`config.mk`:
```
export PLATFORM = ihp-sg13g2
export DESIGN_NAME = nonce_dispatcher
export DESIGN_NICKNAME = d
export VERILOG_FILES = /design/src/rtl/nonce_dispatcher.sv
export SDC_FILE = /design/constraint.sdc
export NUM_CORES = 1
export LEC_CHECK = 0
export BUFFER_PORTS_ARGS = -buffer_cell sg13g2_buf_1
export CAP_MARGIN = 20
export CORE_MARGIN = 35
export CORE_UTILIZATION = 50
export DETAILED_ROUTE_END_ITERATION = 8
export GPL_ROUTABILITY_DRIVEN = 1
export PLACE_DENSITY = 0.71
export SLEW_MARGIN = 5
export SYNTH_ARGS = -nofsm -noshare
export SYNTH_HDL_FRONTEND = slang
export SYNTH_SLANG_ARGS = --single-unit
```
`constraint.sdc`:
```
create_clock -name clk -period 5.27 [get_ports clk]
set_clock_uncertainty 0.05 [all_clocks]
set_input_delay 0.7905 -clock clk [delete_from_list [all_inputs] [get_ports clk]]
set_output_delay 0.7905 -clock clk [all_outputs]
set_load 0.02 [all_outputs]
```
`src/rtl/nonce_dispatcher.sv`:
```
// nonce_dispatcher
// Sequences one nonce search across NUM_CORES hash cores. An accepted start
// latches [nonce_begin, nonce_end]; each DISPATCH cycle the next nonce goes to
// the lowest-index idle core. Core done/hit results are collected and the
// first hit (lowest core index on ties) is reported as found_nonce.
//
// Ports:
//   clk, reset           system clock, synchronous active-high reset
//   start, abort         one-cycle control pulses from the CSR block
//   nonce_begin/end      inclusive search range, sampled on accepted start
//   core_start/nonce     one-hot launch pulse and its nonce
//   core_done/hit        per-core completion pulse and qualified hit flag
//   busy                 high in DISPATCH and DRAIN
//   complete, found      search status, held until next start or reset
//   found_nonce          winning nonce
//   hashes_done          completed-hash count
//
// Optional feature: define NONCE_DISPATCHER_STATS_EN to build the saturating
// hashes_done counter; otherwise hashes_done is tied to zero.
module nonce_dispatcher #(
    parameter int unsigned NUM_CORES = 4,
    parameter int unsigned NONCE_W   = 32
) (
    input  logic                 clk,
    input  logic                 reset,
    input  logic                 start,
    input  logic                 abort,
    input  logic [NONCE_W-1:0]   nonce_begin,
    input  logic [NONCE_W-1:0]   nonce_end,
    output logic [NUM_CORES-1:0] core_start,
    output logic [NONCE_W-1:0]   core_nonce,
    input  logic [NUM_CORES-1:0] core_done,
    input  logic [NUM_CORES-1:0] core_hit,
    output logic                 busy,
    output logic                 complete,
    output logic                 found,
    output logic [NONCE_W-1:0]   found_nonce,
    output logic [31:0]          hashes_done
);

    typedef enum logic [1:0] {StIdle, StDispatch, StDrain, StDone} state_e;

    state_e               r_state;
    state_e               w_state_d;
    // One extra bit so a range ending at all-ones terminates instead of wrapping.
    logic [NONCE_W:0]     r_next_nonce;
    logic [NONCE_W-1:0]   r_end;
    logic [NUM_CORES-1:0] r_active;
    logic [NONCE_W-1:0]   r_tag [NUM_CORES];
    logic                 r_hit;
    logic                 r_abort;
    logic                 r_complete;
    logic                 r_found;
    logic [NONCE_W-1:0]   r_found_nonce;

    logic                 w_busy;
    logic                 w_accept_start;
    logic                 w_empty_range;
    logic                 w_have_nonce;
    logic                 w_can_launch;
    logic                 w_hit_take;
    logic                 w_drained;
    logic                 w_abort_fin;
    logic [NUM_CORES-1:0] w_idle;
    logic [NUM_CORES-1:0] w_launch;
    logic [NUM_CORES-1:0] w_done;
    logic [NUM_CORES-1:0] w_hits;
    logic [NONCE_W-1:0]   w_hit_nonce;

    assign w_busy         = (r_state == StDispatch) || (r_state == StDrain);
    assign w_accept_start = start && ((r_state == StIdle) || (r_state == StDone));
    assign w_empty_range  = nonce_begin > nonce_end;
    assign w_have_nonce   = r_next_nonce <= {1'b0, r_end};
    assign w_can_launch   = (r_state == StDispatch) && !abort && w_have_nonce;
    assign w_idle         = ~r_active;
    // x & -x isolates the lowest idle core.
    assign w_launch       = w_can_launch ? (w_idle & (~w_idle + NUM_CORES'(1))) : '0;

    // Done pulses on cores that were never launched are ignored.
    assign w_done         = core_done & r_active;
    assign w_hits         = w_done & core_hit;
    assign w_hit_take     = w_busy && !r_abort && !abort && !r_hit && (|w_hits);
    assign w_drained      = (r_state == StDrain) && (r_active == '0);
    assign w_abort_fin    = r_abort || abort;

    // Lowest hitting core wins: scan downward so the last match is the lowest.
    always_comb begin
        w_hit_nonce = '0;
        for (int i = NUM_CORES - 1; i >= 0; i--) begin
            if (w_hits[i]) w_hit_nonce = r_tag[i];
        end
    end

    always_comb begin
        w_state_d = r_state;
        case (r_state)
            StIdle, StDone: begin
                if (w_accept_start) w_state_d = w_empty_range ? StDone : StDispatch;
            end
            StDispatch: begin
                if (abort || w_hit_take || !w_have_nonce) w_state_d = StDrain;
            end
            StDrain: begin
                if (r_active == '0) w_state_d = w_abort_fin ? StIdle : StDone;
            end
            default: w_state_d = StIdle;
        endcase
    end

    always_ff @(posedge clk) begin
        if (reset) r_state <= StIdle;
        else       r_state <= w_state_d;
    end

    always_ff @(posedge clk) begin
        if (reset) begin
            r_next_nonce  <= '0;
            r_end         <= '0;
            r_active      <= '0;
            r_hit         <= 1'b0;
            r_abort       <= 1'b0;
            r_complete    <= 1'b0;
            r_found       <= 1'b0;
            r_found_nonce <= '0;
            for (int i = 0; i < NUM_CORES; i++) r_tag[i] <= '0;
        end else begin
            r_active <= (r_active & ~core_done) | w_launch;
            if (|w_launch) r_next_nonce <= r_next_nonce + 1'b1;
            for (int i = 0; i < NUM_CORES; i++) begin
                if (w_launch[i]) r_tag[i] <= r_next_nonce[NONCE_W-1:0];
            end
            if (w_busy && abort) r_abort <= 1'b1;
            if (w_hit_take) begin
                r_hit         <= 1'b1;
                r_found_nonce <= w_hit_nonce;
            end
            if (w_drained) begin
                if (w_abort_fin) begin
                    // Aborted search leaves no result behind.
                    r_complete    <= 1'b0;
                    r_found       <= 1'b0;
                    r_found_nonce <= '0;
                    r_hit         <= 1'b0;
                    r_abort       <= 1'b0;
                end else begin
                    r_complete <= 1'b1;
                    r_found    <= r_hit;
                end
            end
            if (w_accept_start) begin
                r_next_nonce  <= {1'b0, nonce_begin};
                r_end         <= nonce_end;
                r_hit         <= 1'b0;
                r_abort       <= 1'b0;
                r_found       <= 1'b0;
                r_found_nonce <= '0;
                r_complete    <= w_empty_range;
            end
        end
    end

    assign core_start  = w_launch;
    assign core_nonce  = (|w_launch) ? r_next_nonce[NONCE_W-1:0] : '0;
    assign busy        = w_busy;
    assign complete    = r_complete;
    assign found       = r_found;
    assign found_nonce = r_found_nonce;

`ifdef NONCE_DISPATCHER_STATS_EN
    logic [31:0] r_hashes;
    logic [4:0]  w_done_cnt;
    logic [32:0] w_hash_sum;

    always_comb begin
        w_done_cnt = '0;
        for (int i = 0; i < NUM_CORES; i++) w_done_cnt = w_done_cnt + 5'(w_done[i]);
    end

    assign w_hash_sum = {1'b0, r_hashes} + 33'(w_done_cnt);

    always_ff @(posedge clk) begin
        if (reset)               r_hashes <= '0;
        else if (w_accept_start) r_hashes <= '0;
        else if (w_busy)         r_hashes <= w_hash_sum[32] ? 32'hFFFF_FFFF : w_hash_sum[31:0];
    end

    assign hashes_done = r_hashes;
`else
    assign hashes_done = '0;
`endif

endmodule

```
==> flow_metrics.tcl, run 1 <==
set metrics [dict create \
    post_cts_resize_count 0 \
    drv_fanout 0 \
    diodes 0 \
    tns_ps 0 \
    synth_top_area_share 0.456 \
    cp-start-kind "flip-flop" \
    port_buffers 146 \
    dr_wl_metal3_mm 27.7 \
    wl_mm 58.0 \
    syn_avg_cell_area_um2 15.2 \
    area_growth_pct 15.6 \
    crit_start "r_next_nonce[31]" \
    num-fill-cells 2729 \
    path_class "flip-flop to primary output" \
    grt_pass1_vias 12600 \
    peakVddDrop_mv 6.43 \
    relSlewSlack 0.848 \
    synth.area.top_cells "dfrbpq_1 46%, a21oi_1 7.4%, mux2_1 4.7%, nand2_1 4.3%, nor2_1 4.3%" \
    fp-row-count 58 \
    tightest_slew_ps 381 \
    placed_cell_area_um2 27500 \
    ys.flop_type "dfrbpq_1" \
    crit_fanout 8 \
    min_to "r_tag[1][3]" \
    die_x_um 295 \
    ctsLongestPathBuffers 3 \
    timing.rr.end "r_tag[2][14]" \
    taps 0 \
    htree_levels 3 \
    status "complete, no violations" \
    finalHoldViolCount 0 \
    power_density_nw_per_um2 158 \
    dpl_worst_slack_ps 1750 \
    post-cts-setup-buffer-count 0 \
    syn_inst 1663 \
    fin_crit_ps 3540 \
    clock_latency_ps 290 \
    fin_crit_sh 0.671 \
    io_pins 179 \
    ys_types 39 \
    dp_cells 2055 \
    grt_setup_unrepaired "false" \
    yosysSeqAreaShare 0.456 \
    setup_viol_count_final 0 \
    r2r_start "r_next_nonce[16]" \
    critPathMostFrequentCell "buf_1" \
    die-area_um2 86800 \
    route.detailed.drc 0 \
    final_cell_mix "311 x buf_1, 235 x dfrbpq_1, 235 x tiehi" \
    finalWeightedCongestion 0.541 \
    hp-class "flip-flop to flip-flop" \
    maxCapViolCount 0 \
    cts-root-buf "buf_8" \
    crit_required_ps 4430 \
    final.setup.worst_slack_ps 1730 \
    ant_nets 0 \
    routed-wl-metal4_mm 1.98 \
    via_per_inst 5.84 \
    grt_overflow_total 0 \
    end_kind "primary output" \
    slew_viol_final 0 \
    reg2reg_depth 15 \
    total_power_mw 4.61 \
    drive_gt1_frac 0.0267 \
    placeableCoreArea_um2 49300 \
    critPathBufInv 3 \
    grt_pass1_wl_mm 87.3 \
    layout_commonest_cell "buf_1" \
    cp_top_family "simple AND/OR/NAND/NOR gates" \
    synth_largest_area_cell "dfrbpq_1" \
    wl_metal2_mm 28.3 \
    cts_buffers 39 \
    cts.sinks 235 \
    cts_tree "done" \
    grt_usage 0.0862 \
    fin_nets 2172 \
    fin_area_um2 29200 \
    cpMaxStageDelayCell "nor2_1" \
    ys_ff_latch 235 \
    drtPass1Iterations 5 \
    reg2reg_slack_ps 2180 \
    hp-start "r_tag[1][3]" \
    whs_path_depth 2 \
    leakagePower_nw 1370 \
    die_h_um 295 \
    arrival_ps 2700 \
    hpwl_mm 47.3 \
    drt_iter0_markers 699 \
    start_util 0.513 \
    cp_cell_sequence "nand2b_1, nand2_1, nor3_1, o21ai_1, nand4_1, nor2_1, nand2_1, buf_1, buf_1, nor2_1, buf_1" \
    clk_pin_slew_ps 30 \
    synth_warnings 1 \
    synth_area_um2 25200 \
    layoutNonFillerInstCount 2097 \
    wire_per_inst_um 27.6 \
    clock.fmax_ghz 0.283 \
    antenna_found_initial 0 \
    cts_hold_buf 0 \
    grt_max_degree 9 \
    dr_total_vias 12200 \
    critPathMaxStageDelay_ps 350 \
]
[tightest hold or removal path, delay by kind of cell (launching register included)]
family / cells / cell delay (ps)
DFF: 1 / 170
AOI/OAI and AO/OA: 1 / 40
and+or+nand+nor: 1 / 40
[layout make-up]
type / instances / area (um2) / share of cell area
sequential: 235 / 11500 / 0.395
clock buffer: 42 / 1710 / 0.0586
inverter: 49 / 267 / 0.00914
timing repair buffer: 311 / 2260 / 0.0774
multi-input combinational: 1193 / 11500 / 0.394
tie: 267 / 1940 / 0.0664
[cell usage after synthesis, types with 16 or more instances]
master	number
nand2_1	151
inv_1	49
buf_1	116
mux2_1	66
o21ai_1	116
and2_1	59
buf_2	31
nor2b_1	44
nor3_1	70
nand3_1	81
a21oi_1	206
dfrbpq_1	235
nand2b_1	93
nor2_1	151
a22oi_1	26
nor4_1	16
nand4_1	19
buf_8	30
a221oi_1	17
xnor2_1	16
[power breakdown]
group          total (mW)  switching (mW)  internal, mW
combinational       0.483           0.323         0.160
clock                1.57           0.540          1.03
sequential           2.55          0.0475          2.51
[through the flow]
step | hold WS [ps] | util
3_5_place_dp | 230 | 0.558
2_1_floorplan | 216 | -
4_1_cts | 237 | 0.592
6_report | 237 | 0.592
3_3_place_gp | 225 | 0.558
5_1_grt | 252 | 0.592
[registers in the layout, indices dropped and copies added, names as in the netlist]
register and flops:
r_active 4, r_end 32, r_abort 1, complete 1, r_tag 128, r_state 2, found_nonce 32, r_next_nonce 33
r_hit 1, found 1
[per-layer routing]
metal,part of all wire,vias up,GRT usage
Metal1,-,6411,-
Metal5,0.00019,-,0
Metal3,0.48,314,0.149
Metal2,0.49,5508,0.199
Metal4,0.034,4,0.00172
[logic make-up after synthesis]
kind of cell | count (synthesis) | share of synthesized area
compound gates | 371 | 0.140
flops | 235 | 0.456
simple gates | 724 | 0.249
xor+xnor | 29 | 0.0167
mux | 69 | 0.0498
other cells | 2 | 0.000575
buf+inv | 233 | 0.0883
[how the worst max path moves through the flow]
| stage | endpoint | slack (ps) | depth (start not counted) |
|---|---|---|---|
| after floorplan | core_nonce[12] | 2630 | 8 |
| after global placement | core_nonce[10] | 1880 | 9 |
| after detailed placement | core_nonce[10] | 1750 | 9 |
| after CTS | core_nonce[10] | 1720 | 11 |
| after global routing | core_nonce[10] | 1450 | 11 |
| final | core_nonce[10] | 1730 | 11 |
Power figures use the tool's default switching activity.
==> run 2, diff against run 1 <==
==> constraint.sdc (replaced) <==
create_clock -name clk -period 3.3 [get_ports clk]
set_clock_uncertainty 0.05 [all_clocks]
set_input_delay 0.495 -clock clk [delete_from_list [all_inputs] [get_ports clk]]
set_output_delay 0.495 -clock clk [all_outputs]
set_load 0.02 [all_outputs]
==> run 2 against run 1 <==
Cell area increased by 0.30%. Register-to-register slack worse by 1800 ps. First-iteration DRC count fell by 6.6%. Via count up 0.43%. Global-route usage about the same. Die area did not move. Clock-buffer cell count unchanged. Non-clock buffer count grew 7. Critical path depth unchanged. Final cell count is 0.33% higher. Power rose by 60%. Sequential share of layout area down 0.12 points. Critical path type unchanged.
==> flow_metrics.tcl, run 2 (synthesis results as in run 1) <==
set metrics [dict create \
    grt_usage 0.0865 \
    seqCellArea_um2 11500 \
    relSlewSlack 0.774 \
    cts_buffers 39 \
    critPathBufInv 3 \
    drt_iter0_markers 653 \
    clk_pin_slew_ps 20 \
    status "complete, no violations" \
    cts_tree "done" \
    drive_gt1_frac 0.0299 \
    critPathMostFrequentCell "buf_1" \
    cp_cell_sequence "xor2_1, nor4_2, nand4_1, a21oi_1, nand3_1, a221oi_1, nor2_1, buf_8, buf_1, and2_1, buf_1" \
    layoutNonFillerInstCount 2104 \
    cp_top_family "simple AND/OR/NAND/NOR gates" \
    port_buffers 146 \
    path_class "flip-flop to primary output" \
    dr_total_vias 12300 \
    ctsLongestPathBuffers 3 \
    grt_setup_unrepaired "false" \
    drtPass1Iterations 4 \
    regMostFlops "r_tag" \
    die_h_um 295 \
    cts-root-buf "buf_8" \
    critPathMaxStageDelay_ps 360 \
    tightest_slew_ps 566 \
    clkPwrFrac 0.340 \
    ant_nets 0 \
    cts.sinks 235 \
    maxCapViolCount 0 \
    route.detailed.drc 0 \
    largest_reg_flops 128 \
    cts_hold_buf 0 \
    wire_per_inst_um 27.7 \
    grt_max_degree 9 \
    clock_latency_ps 300 \
    taps 0 \
    num-fill-cells 2772 \
    leakagePower_nw 1360 \
    dr_wl_metal3_mm 27.9 \
    drv_fanout 0 \
    hpwl_mm 47.9 \
    crit_required_ps 2750 \
    arrival_ps 2480 \
    internal_power_mw 5.91 \
    wl_metal2_mm 28.4 \
    routed-wl-metal4_mm 1.95 \
    die-area_um2 86800 \
    power_density_nw_per_um2 252 \
    final_cell_mix "311 x buf_1, 235 x dfrbpq_1, 235 x tiehi" \
    finalWeightedCongestion 0.538 \
    p_comb_frac 0.106 \
    fin_crit_sh 0.916 \
    fin_crit_ps 3020 \
    layout_commonest_cell "buf_1" \
    via_per_inst 5.84 \
    cp-start-kind "flip-flop" \
    start_util 0.513 \
    p_seq_frac 0.554 \
    grt_pass1_vias 12800 \
    die_x_um 295 \
    grt_overflow_total 0 \
    setup_viol_count_final 0 \
    area_growth_pct 15.9 \
    crit_fanout 8 \
    slew_viol_final 0 \
    end_kind "primary output" \
    wl_mm 58.2 \
    switching_power_mw 1.46 \
    htree_levels 3 \
    hp-class "flip-flop to flip-flop" \
    post-cts-setup-buffer-count 0 \
    placeableCoreArea_um2 49300 \
    io_pins 179 \
    dp_cells 2062 \
    finalHoldViolCount 0 \
    cpMaxStageDelayCell "a221oi_1" \
    top_regs "r_tag x128, r_next_nonce x33" \
    antenna_found_initial 0 \
    tns_ps 0 \
    fp-row-count 58 \
    grt_pass1_wl_mm 88.0 \
    multi_input_area_um2 11500 \
    p_sw_frac 0.198 \
    peakVddDrop_mv 6.91 \
    diodes 0 \
    post_cts_resize_count 0 \
    clock.fmax_ghz 0.331 \
    fin_nets 2179 \
]
==> run 2: changes by cell type in the layout (fill, tap and decap cells not counted), sizes merged <==
cell and change:
buf +7
==> run 2: metrics by stage <==
step           instance area [um2]   util  setup slack [ps]  hold WS, ps  power (mW)
2_1_floorplan                27200      -              1130          216        4.69
3_3_place_gp                 27600  0.559               597          225        4.86
3_5_place_dp                 27600  0.559               470          230        4.88
4_1_cts                      29300  0.594               311          237        7.37
5_1_grt                      29300  0.594              6.55          244        7.58
6_report                     29300  0.594               276          237        7.37
==> run 2: metal layers <==
layer   GRT usage  part of all wire
Metal2      0.199              0.49
Metal3      0.150              0.48
Metal5          0          0.000052
Metal4    0.00133             0.033
==> run 2: final cells by class <==
type	count	share of cell area
inverters	49	0.00912
repair buffers	318	0.0802
clock buffers	42	0.0584
tie cells	267	0.0662
flip-flops and latches	235	0.393
multi-input cells	1193	0.393
==> run 2: final timing paths <==
check / start / end / slack, ps / cells past startpoint
worst max-delay path: r_next_nonce[13] / core_nonce[13] / 280 / 11
worst min-delay path: r_tag[1][13] / r_tag[1][13] / 240 / 2
worst max register to register: r_next_nonce[13] / r_tag[3][20] / 380 / 13
worst min register to register: r_tag[1][13] / r_tag[1][13] / 240 / 2
==> run 2: power by group through the flow <==
stage	clock [mW]	combinational, mW	sequential (mW)
2_1_floorplan	0	0.628	4.07
3_3_place_gp	0	0.750	4.11
3_5_place_dp	0	0.762	4.11
4_1_cts	2.52	0.766	4.08
5_1_grt	2.62	0.864	4.09
6_report	2.50	0.782	4.08
==> run 2: worst min-delay path, delay by kind of cell, from the launching register on <==
family | cells | cell delay [ps]
AOI/OAI and AO/OA | 1 | 40
DFF | 1 | 180
and+or+nand+nor | 1 | 40
==> run 3, diff against run 2 <==
--- a/config.mk
+++ b/config.mk
@@ -5,13 +5,14 @@
 export SDC_FILE = /design/constraint.sdc
 export NUM_CORES = 1
 export LEC_CHECK = 0
+export ABC_AREA = 1
 export BUFFER_PORTS_ARGS = -buffer_cell sg13g2_buf_1
 export CAP_MARGIN = 20
 export CORE_MARGIN = 35
 export CORE_UTILIZATION = 50
 export DETAILED_ROUTE_END_ITERATION = 8
 export GPL_ROUTABILITY_DRIVEN = 1
-export PLACE_DENSITY = 0.71
+export PLACE_DENSITY = 0.72
 export SLEW_MARGIN = 5
 export SYNTH_ARGS = -nofsm -noshare
 export SYNTH_HDL_FRONTEND = slang
==> run 3 against run 2 <==
Cell area down 6.9%. Critical path depth up 10. Die area down 8.2%. Routed wire length down 3.4%. Synthesized cell count down 5.4%. Non-clock buffer count down 43. Critical path type unchanged. Largest power group unchanged.
==> flow_metrics.tcl, run 3 <==
set metrics [dict create \
    r2r_start "r_next_nonce[0]" \
    yosys.area_share.simple 0.215 \
    cp-start-kind "flip-flop" \
    fin_crit_ps 3030 \
    grt_pass1_wl_mm 84.0 \
    regMostFlops "r_tag" \
    crit_fanout 8 \
    path_class "flip-flop to primary output" \
    ant_nets 0 \
    arrival_ps 2490 \
    leakagePower_nw 1170 \
    reg2reg_slack_ps 320 \
    grt_setup_unrepaired "false" \
    cts.sinks 235 \
    yosysSeqAreaShare 0.511 \
    reg2reg_depth 13 \
    num-fill-cells 2402 \
    wl_mm 56.3 \
    synth_warnings 1 \
    synthXorXnorAreaFrac 0.0109 \
    dr_total_vias 11600 \
    syn_avg_cell_area_um2 14.3 \
    crit_required_ps 2750 \
    placed_cell_area_um2 25500 \
    synth_mux_area_frac 0 \
    power_density_nw_per_um2 291 \
    post-cts-setup-buffer-count 0 \
    synth.most_common_cell "o21ai_1" \
    setup_viol_count_final 0 \
    synth_largest_area_cell "dfrbpq_1" \
    layout_commonest_cell "buf_1" \
    clock.fmax_ghz 0.330 \
    die_h_um 282 \
    placeableCoreArea_um2 44100 \
    synth_comb_area_leader "simple AND/OR/NAND/NOR gates" \
    finalHoldViolCount 0 \
    fin_crit_sh 0.919 \
    cpMaxStageDelayCell "dfrbpq_1" \
    status "complete, no violations" \
    maxCapViolCount 0 \
    grt_max_degree 9 \
    drt_iter0_markers 655 \
    drive_gt1_frac 0.0366 \
    cts_buffers 39 \
    cts_tree "done" \
    top_regs "r_tag x128, r_next_nonce x33" \
    ys_types 32 \
    critPathMostFrequentCell "nand2_1" \
    clk_pin_slew_ps 30 \
    dp_cells 1979 \
    clock_latency_ps 290 \
    grt_pass1_vias 11500 \
    port_buffers 146 \
    diodes 0 \
    io_pins 179 \
    grt_overflow_total 0 \
    htree_levels 3 \
    via_per_inst 5.75 \
    synth_compound_area_frac 0.179 \
    route.detailed.drc 0 \
    end_kind "primary output" \
    cts-root-buf "buf_8" \
    largest_reg_flops 128 \
    crit_start "r_next_nonce[13]" \
    cp_cell_sequence "inv_1, nor2_1, nor4_2, nand4_1, nor2_2, nand2_1, nand2_1, nand2_1, nand2_1, nand2_1, nand2b_1, nand2_1, nand2_1, nand2_1, nand2_2, nor2b_2, inv_1, buf_4, buf_1, nor2_1, buf_1" \
    cts_hold_buf 0 \
    critPathMaxStageDelay_ps 190 \
    antenna_found_initial 0 \
    tns_ps 0 \
    synth_area_um2 22500 \
    finalWeightedCongestion 0.544 \
    layoutNonFillerInstCount 2021 \
    timing.rr.end "r_next_nonce[28]" \
    taps 0 \
    area_growth_pct 20.8 \
    final_cell_mix "264 x buf_1, 262 x o21ai_1, 238 x nand2_1" \
    grt_usage 0.0904 \
    syn_inst 1573 \
    drv_fanout 0 \
    die_x_um 282 \
    fin_nets 2096 \
    ctsLongestPathBuffers 3 \
    drtPass1Iterations 5 \
    synthTopCellsByCount "262 x o21ai_1, 239 x nand2_1, 235 x dfrbpq_1, 158 x inv_1, 131 x buf_1" \
    slew_viol_final 0 \
    fin_area_um2 27200 \
    start_util 0.511 \
    synth.area.top_cells "dfrbpq_1 51%, o21ai_1 11%, nand2_1 7.7%, a21oi_1 4.5%, buf_1 4.2%" \
    relSlewSlack 0.720 \
    hpwl_mm 45.7 \
    ys_ff_latch 235 \
    final_util 0.618 \
    hp-class "flip-flop to flip-flop" \
    ys.flop_type "dfrbpq_1" \
    tightest_slew_ps 703 \
    total_power_mw 7.92 \
    wire_per_inst_um 27.8 \
    die-area_um2 79700 \
    fp-row-count 55 \
    endpoint "core_nonce[18]" \
    peakVddDrop_mv 9.95 \
    synth_top_area_share 0.511 \
]
==> run 3: logic make-up (layout without fill, tap and decap cells) <==
family / Yosys count / in the layout
other cells: 2 / 267
compound gates: 431 / 431
simple gates: 593 / 593
buf+inv: 295 / 478
flops: 235 / 235
xor+xnor: 17 / 17
==> run 3: repair_timing <==
action                                  in CTS  in global routing
endpoints found under the setup margin      16                 35
hold endpoints to repair                     0                  0
resized for setup                            1                  7
==> run 3: power by group <==
part	switching, mW	internal [mW]	total, mW
Clock	0.856	1.65	2.51
Combinational	0.824	0.339	1.16
Sequential	0.120	4.13	4.25
Total	1.80	6.12	7.92
==> run 3: metal layers <==
layer | track usage | wire length [um] | up-vias
Metal5 | 0 | 15 | -
Metal4 | 0.00179 | 2230 | 8
Metal3 | 0.148 | 25600 | 343
Metal2 | 0.218 | 28500 | 5263
Metal1 | - | - | 5998
==> run 3: layout make-up <==
class	count	area, um2	share of cell area
Tie cell	267	1940	0.0711
Timing Repair Buffer	275	2030	0.0746
Clock buffer	42	1710	0.0627
Multi-Input combinational cell	1041	9170	0.336
Sequential cell	235	11500	0.423
Inverter	161	887	0.0326
==> run 3: critical path, delay by kind of cell (launching register included) <==
kind / cells / cell delay, ps
buffers and inverters: 5 / 720
AND/OR/NAND/NOR: 16 / 1280
flip-flops: 1 / 190
==> run 3: through the flow <==
stage,hold WS (ps),worst slack (ps)
after global placement,226,399
after detailed placement,229,271
after floorplan,212,952
after global routing,249,6.55
after CTS,237,58.3
final,237,268
==> run 3: worst min path at each step <==
| stage | endpoint | depth (start not counted) | start | slack [ps] |
|---|---|---|---|---|
| floorplan | r_next_nonce[32] | 2 | r_next_nonce[32] | 210 |
| global route | r_tag[1][7] | 2 | r_tag[1][7] | 250 |
| global placement | r_tag[1][30] | 2 | r_tag[1][30] | 230 |
| finish | r_tag[1][30] | 2 | r_tag[1][30] | 240 |
| CTS | r_next_nonce[32] | 2 | r_next_nonce[32] | 240 |
| detailed placement | r_tag[1][13] | 2 | r_tag[1][13] | 230 |
